$ cat config.mk
export PLATFORM = asap7
export DESIGN_NAME = audio_ns_mc
export DESIGN_NICKNAME = d
export VERILOG_FILES = /design/src/rtl/audio_ns_pkg.sv /design/src/rtl/audio_ns_sat.sv /design/src/rtl/audio_ns_mc.sv
export SDC_FILE = /design/constraint.sdc
export NUM_CORES = 2
export LEC_CHECK = 0
export ABC_AREA = 1
export BUFFER_PORTS_ARGS = -buffer_cell BUFx3_ASAP7_75t_R
export CAP_MARGIN = 20
export CORE_MARGIN = 2.5
export CORE_UTILIZATION = 50
export CORNER = WC
export CTS_CLUSTER_SIZE = 8
export DETAILED_ROUTE_END_ITERATION = 6
export GPL_TIMING_DRIVEN = 0
export PLACE_DENSITY = 0.7
export SYNTH_ARGS = -nofsm -noshare
export SYNTH_HDL_FRONTEND = slang
export SYNTH_SLANG_ARGS = --single-unit
$ cat constraint.sdc
# times in ps, capacitances in fF
create_clock -name clk -period 2560 [get_ports clk]
set_input_delay 640 -clock clk [delete_from_list [all_inputs] [get_ports clk]]
set_output_delay 640 -clock clk [all_outputs]
set_load 10 [all_outputs]
$ cat src/rtl/audio_ns_pkg.sv
// Shared types and helpers for the multi-channel noise-suppression datapath:
// FSM encoding, conf field offsets, filter shift lookups and wide saturation.
package audio_ns_pkg;

  typedef enum logic [2:0] {
    ST_IDLE,
    ST_LOAD,
    ST_HPF,
    ST_LPF,
    ST_KAL,
    ST_VOL,
    ST_ACK
  } state_t;

  // conf = {vol, kal_pnc, sel_lpf[1:0], sel_hpf[1:0]}; vol sits above kal_pnc
  localparam int HPF_LSB = 0;
  localparam int LPF_LSB = 2;
  localparam int KAL_LSB = 4;

  function automatic logic [3:0] hpf_shift(input logic [1:0] sel);
    case (sel)
      2'b01:   return 4'd4;
      2'b10:   return 4'd6;
      2'b11:   return 4'd8;
      default: return 4'd0;
    endcase
  endfunction

  function automatic logic [3:0] lpf_shift(input logic [1:0] sel);
    case (sel)
      2'b01:   return 4'd1;
      2'b10:   return 4'd2;
      2'b11:   return 4'd3;
      default: return 4'd0;
    endcase
  endfunction

  // Clamp a wide signed value to the range of a w-bit signed number.
  function automatic logic signed [63:0] sat(input logic signed [63:0] v, input int w);
    logic signed [63:0] hi;
    logic signed [63:0] lo;
    hi = (64'sd1 <<< (w - 1)) - 64'sd1;
    lo = ~hi;
    if (v > hi) return hi;
    else if (v < lo) return lo;
    else return v;
  endfunction

endpackage

$ cat src/rtl/audio_ns_sat.sv
// Combinational signed saturator from IW to OW bits; clip flags an out-of-range input.
module audio_ns_sat #(
  parameter int IW = 24,
  parameter int OW = 16
) (
  input  logic signed [IW-1:0] din,
  output logic signed [OW-1:0] dout,
  output logic                 clip
);

  localparam logic signed [IW-1:0] HI = IW'((64'sd1 <<< (OW - 1)) - 64'sd1);
  localparam logic signed [IW-1:0] LO = ~HI;

  always_comb begin
    clip = 1'b0;
    dout = din[OW-1:0];
    if (din > HI) begin
      dout = HI[OW-1:0];
      clip = 1'b1;
    end else if (din < LO) begin
      dout = LO[OW-1:0];
      clip = 1'b1;
    end
  end

endmodule

$ cat src/rtl/audio_ns_mc.sv
// Multi-channel noise suppressor: one shared sequential HPF/LPF/Kalman/volume
// datapath time-sliced over NCH channels per toggle-handshaked frame.
module audio_ns_mc
  import audio_ns_pkg::*;
#(
  parameter int NCH    = 2,
  parameter int FIXWID = 16,
  parameter int FRAC   = 10,
  parameter int ACCW   = FIXWID + 8
) (
  input  logic                    clk,
  input  logic                    rst,
  input  logic                    enable,
  input  logic [2*FIXWID+3:0]     conf,
  input  logic [NCH-1:0]          ch_mask,
  input  logic                    req,
  output logic                    ack,
  input  logic [NCH*FIXWID-1:0]   rx_data,
  output logic [NCH*FIXWID-1:0]   tx_data,
  output logic [NCH-1:0]          overflow
);

  localparam int CHW = (NCH > 1) ? $clog2(NCH) : 1;
  localparam int VOL_LSB = KAL_LSB + FIXWID;
  localparam logic [FIXWID-1:0] UNITY = FIXWID'(1 << FRAC);

  state_t state_reg, state_next;

  logic                     req_s1_reg, req_s2_reg, req_seen_reg, ack_reg;
  logic [CHW-1:0]           ch_reg;
  logic [2*FIXWID+3:0]      conf_reg;
  logic [NCH-1:0]           mask_reg, ovf_reg;
  logic [NCH*FIXWID-1:0]    tx_reg, out_packed;
  logic signed [FIXWID-1:0] rx_ch   [NCH];
  logic signed [FIXWID-1:0] rx_reg  [NCH];
  logic signed [FIXWID-1:0] out_reg [NCH];
  logic signed [ACCW-1:0]   hpf_reg [NCH];
  logic signed [ACCW-1:0]   lpf_reg [NCH];
  logic signed [ACCW-1:0]   kal_reg [NCH];
  logic signed [ACCW-1:0]   w_reg;

  logic                     last_ch, masked;
  logic [3:0]               hk, lk;
  logic [FIXWID-1:0]        kal_w, vol_w;
  logic signed [63:0]       x_w, hs_w, hs_new, ls_w, ls_new, ke_w, ke_new, g_w, prod_w, y_w;
  logic signed [ACCW-1:0]   vol_acc, y_next;
  logic signed [FIXWID-1:0] sat_out;
  logic                     sat_clip;

  genvar gi;
  generate
    for (gi = 0; gi < NCH; gi++) begin : g_ch
      assign rx_ch[gi] = rx_data[gi*FIXWID +: FIXWID];
      assign out_packed[gi*FIXWID +: FIXWID] = out_reg[gi];
    end
  endgenerate

  assign last_ch  = (ch_reg == CHW'(NCH - 1));
  assign masked   = mask_reg[ch_reg];
  assign ack      = ack_reg;
  assign tx_data  = tx_reg;
  assign overflow = ovf_reg;

  always_ff @(posedge clk) begin
    if (rst) state_reg <= ST_IDLE;
    else     state_reg <= state_next;
  end

  always_comb begin
    state_next = state_reg;
    case (state_reg)
      ST_IDLE: if (req_s2_reg != req_seen_reg) state_next = ST_LOAD;
      ST_LOAD: state_next = ST_HPF;
      ST_HPF:  state_next = ST_LPF;
      ST_LPF:  state_next = ST_KAL;
      ST_KAL:  state_next = ST_VOL;
      ST_VOL:  state_next = last_ch ? ST_ACK : ST_HPF;
      ST_ACK:  state_next = ST_IDLE;
      default: state_next = ST_IDLE;
    endcase
    if (!enable) state_next = ST_IDLE;
  end

  // Each stage reads the previous stage's result from w_reg; HPF reads the raw sample.
  always_comb begin
    hk     = hpf_shift(conf_reg[HPF_LSB +: 2]);
    lk     = lpf_shift(conf_reg[LPF_LSB +: 2]);
    kal_w  = conf_reg[KAL_LSB +: FIXWID];
    vol_w  = conf_reg[VOL_LSB +: FIXWID];
    g_w    = (kal_w > UNITY) ? 64'(UNITY) : 64'(kal_w);
    x_w    = (state_reg == ST_HPF) ? 64'(rx_reg[ch_reg]) : 64'(w_reg);
    hs_w   = 64'(hpf_reg[ch_reg]);
    hs_new = sat(hs_w + ((x_w - hs_w) >>> hk), ACCW);
    ls_w   = 64'(lpf_reg[ch_reg]);
    ls_new = sat(ls_w + ((x_w - ls_w) >>> lk), ACCW);
    ke_w   = 64'(kal_reg[ch_reg]);
    ke_new = sat(ke_w + (((x_w - ke_w) * g_w) >>> FRAC), ACCW);
    prod_w = x_w * $signed(64'(vol_w));
    vol_acc = ACCW'(sat(prod_w >>> FRAC, ACCW));
    y_w = x_w;
    case (state_reg)
      ST_HPF:  if (hk != '0)    y_w = sat(x_w - hs_new, ACCW);
      ST_LPF:  if (lk != '0)    y_w = ls_new;
      ST_KAL:  if (kal_w != '0) y_w = ke_new;
      default: y_w = x_w;
    endcase
    y_next = ACCW'(y_w);
  end

  audio_ns_sat #(.IW(ACCW), .OW(FIXWID)) u_sat (
    .din  (vol_acc),
    .dout (sat_out),
    .clip (sat_clip)
  );

  always_ff @(posedge clk) begin
    req_s1_reg <= req;
    req_s2_reg <= req_s1_reg;
    if (rst || !enable) begin
      // Disable clears like reset but leaves the ack toggle level alone.
      if (rst) ack_reg <= 1'b0;
      req_seen_reg <= req_s2_reg;
      tx_reg       <= '0;
      ovf_reg      <= '0;
      ch_reg       <= '0;
      w_reg        <= '0;
      for (int i = 0; i < NCH; i++) begin
        hpf_reg[i] <= '0;
        lpf_reg[i] <= '0;
        kal_reg[i] <= '0;
        out_reg[i] <= '0;
      end
    end else begin
      case (state_reg)
        ST_LOAD: begin
          conf_reg     <= conf;
          mask_reg     <= ch_mask;
          req_seen_reg <= req_s2_reg;
          ch_reg       <= '0;
          for (int i = 0; i < NCH; i++) rx_reg[i] <= rx_ch[i];
        end
        ST_HPF: if (!masked) begin
          w_reg <= y_next;
          if (hk != '0) hpf_reg[ch_reg] <= ACCW'(hs_new);
        end
        ST_LPF: if (!masked) begin
          w_reg <= y_next;
          if (lk != '0) lpf_reg[ch_reg] <= ACCW'(ls_new);
        end
        ST_KAL: if (!masked) begin
          w_reg <= y_next;
          if (kal_w != '0) kal_reg[ch_reg] <= ACCW'(ke_new);
        end
        ST_VOL: begin
          out_reg[ch_reg] <= masked ? rx_reg[ch_reg] : sat_out;
          if (!masked && sat_clip) ovf_reg[ch_reg] <= 1'b1;
          if (!last_ch) ch_reg <= ch_reg + CHW'(1);
        end
        ST_ACK: begin
          tx_reg  <= out_packed;
          ack_reg <= ~ack_reg;
        end
        default: ;
      endcase
    end
  end

endmodule

==> flow_summary.yaml <==
run_status:
  status: "complete, no violations"
power:
  p_leak_nw: 12340
  sw_frac_of_total: 0.4854
  seqPwrFrac: 0.145
  p_comb_frac: 0.704
  p_clk_frac: 0.151
  power.density_mw_per_mm2: 1106
  power_mw: 0.9911
  switchingPower_mw: 0.4811
  irDropWorstVdd_v: 0.0006369
  intPower_mw: 0.4976
synth:
  synth_area_leaders: "FAx1, DFFHQNx1, NOR2x1"
  yosysSeqAreaShare: 0.1081
  postSynthAreaPerCell_um2: 0.1062
  ys_types: 46
  ys.flop_type: "DFFHQNx1"
  ys_ff_latch: 313
  synth_cells: 7954
  yosysMostFrequentCell: "INVx1"
  synthTopCellsByCount: "INVx1, NOR2x1, NAND2x1, AND2x2, FAx1"
  netlist_area_um2: 844.6
  synth_top_area_frac: 0.1438
  yosysWarnings: 1
  syn_nets: 8623
  synth_top_area_cell: "FAx1"
  async_reset_ff_frac: 0
clock_tree:
  cts_tree: "done"
  clockBufferDepth: 3
  clock_latency_ps: 156
  numCtsBuffers: 45
  cts_root_buf: "BUFx8"
  clk_pin_slew_worst_paths_ps: 17
  htreeDepth: 2
  cts_sinks: 313
  hold_buffers: 0
sta:
  max-slew-margin-rel: 0.05011
  skew_ps: 24.95
  finalHoldViolCount: 0
  tightestPinTransition_ps: 304.0
  finalMaxSlewViolations: 0
  fin_crit_sh: 0.9716
  period_minus_slack_ps: 2487
  fmaxAchievable_mhz: 402.0
  setup_violations: 0
  worst_slack_ps: 72.71
placed_design:
  dpl_worst_slack_ps: -535.1
  place_inst: 8444
  placedInstanceArea_um2: 865.6
  dp_hpwl_um: 19290
  place_congestion: 0.6430
  io_buffers: 108
floorplanning:
  die-area_mm2: 0.002125
  chipHeight_um: 46.10
  core_mm2: 0.001673
  start_util: 0.5048
  chipWidth_um: 46.10
  rows: 151
  ios: 109
flow_run:
  drv_cap: 0
critical_path:
  worstSetupPathType: "flip-flop to flip-flop"
  slowest_delay_ps: 167
  startpoint_type: "flip-flop"
  crit_slowest_cell: "FAx1"
  rr_worst_depth: 53
  worst_ep_arrival_time_ps: 2608
  crit_fanout: 10
  cpMostUsedCell: "AND2x2"
  cp.required_ps: 2680
  endpoint_kind: "flip-flop"
route:
  viasPerCell: 7.589
  drtIter0Drc: 1091
  wire_per_inst_um: 2.657
  drcViolationCount: 0
  vias: 65610
  first_pass_iters: 5
  wl_um: 22970
  ant_nets: 0
cells_and_area:
  area_growth_pct: 6.078
  fin_nets: 8933
  num_antenna_cells: 0
  fin_area_um2: 896.0
  layout-drive-gt1-share: 0.2779
  stdcell_count: 8645
global_routing:
  grt_max_degree: 29
  grt-ovfl-total: 0
  first_global_vias: 60900
  grt_usage: 0.1279
  grt_pass1_wl_um: 34060
hold_path:
  hold_depth: 1
  hold_class: "flip-flop to flip-flop"
routing by layer:
layer | global-route usage | up-vias | wire length (um)
M7 | 0 | - | 0
M6 | 0.001356 | 0 | 52
M5 | 0.03156 | 23 | 914
M4 | 0.04200 | 500 | 3099
M3 | 0.2707 | 4412 | 11500
M2 | 0.2741 | 36750 | 7405
M1 | - | 23920 | -
logic make-up after synthesis:
logic type | after synthesis | synth area share
fa+ha+maj | 650 | 0.1523
xor+xnor | 498 | 0.09456
flops | 313 | 0.1081
compound gates | 1869 | 0.2465
buf+inv | 2039 | 0.1194
simple gates | 2585 | 0.2792
power by group through the flow:
stage | logic [mW] | clock network, mW | registers [mW]
after floorplan | 0.580 | 0 | 0.143
after global placement | 0.664 | 0 | 0.147
after detailed placement | 0.669 | 0 | 0.147
after CTS | 0.683 | 0.150 | 0.144
after global routing | 0.725 | 0.155 | 0.144
final | 0.698 | 0.149 | 0.144
final timing paths:
| kind | start | slack [ps] | end |
|---|---|---|---|
| max | flip-flop | 73 | w_reg[14]$_SDFFE_PP0P_ |
| min | req_s1_reg$_DFF_P_ | 64 | req_s2_reg$_DFF_P_ |
| max reg2reg | flip-flop | 73 | w_reg[14]$_SDFFE_PP0P_ |
| min reg2reg | req_s1_reg$_DFF_P_ | 64 | req_s2_reg$_DFF_P_ |
timing repair:
| item | in CTS | in global routing |
|---|---|---|
| gates resized for setup | 35 | 48 |
| setup endpoints to repair | 92 | 99 |
| endpoints found under the hold margin | 0 | 0 |
| cloned | 1 | 3 |
| pin swaps | 59 | 57 |
| setup buffers | 88 | 68 |
stage by stage:
| stage | TNS [ps] | hold WS [ps] | utilization |
|---|---|---|---|
| 2_1_floorplan | 0 | 62.64 | - |
| 3_3_place_gp | -35361 | 64.28 | 0.5171 |
| 3_5_place_dp | -37091 | 63.77 | 0.5173 |
| 4_1_cts | 0 | 63.91 | 0.5312 |
| 5_1_grt | -29.51 | 66.30 | 0.5355 |
| 6_report | 0 | 63.67 | 0.5355 |
critical path, delay by kind of cell (launching register included):
kind | cells | cell delay [ps]
AOI/OAI and AO/OA | 14 | 477
buffers and inverters | 13 | 547
adders and majority gates | 5 | 466
xor gates and xnor gates | 2 | 142
DFF | 1 | 100
and+or+nand+nor | 19 | 691
cells in the final DEF, fill, tap and decap left out, drive strengths merged, types with 196 or more instances in the layout:
cell type,count
INV,1692
NOR2,895
NAND2,660
BUF,657
AND2,628
FA,595
OAI21,473
AO21,464
AOI21,438
XOR2,407
DFFHQN,313
OA21,196
cell type report:
cell class	count	area, um2
Tap cell	378	11.02
Inverter	1691	74.62
Clock buffer	46	13.78
Fill cell	8991	777.2
Buffer	339	26.56
Timing Repair Buffer	272	23.05
Multi-Input combinational cell	5602	654.0
Sequential cell	313	91.29
Clock inverter	4	1.648
Power figures use the tool's default switching activity.
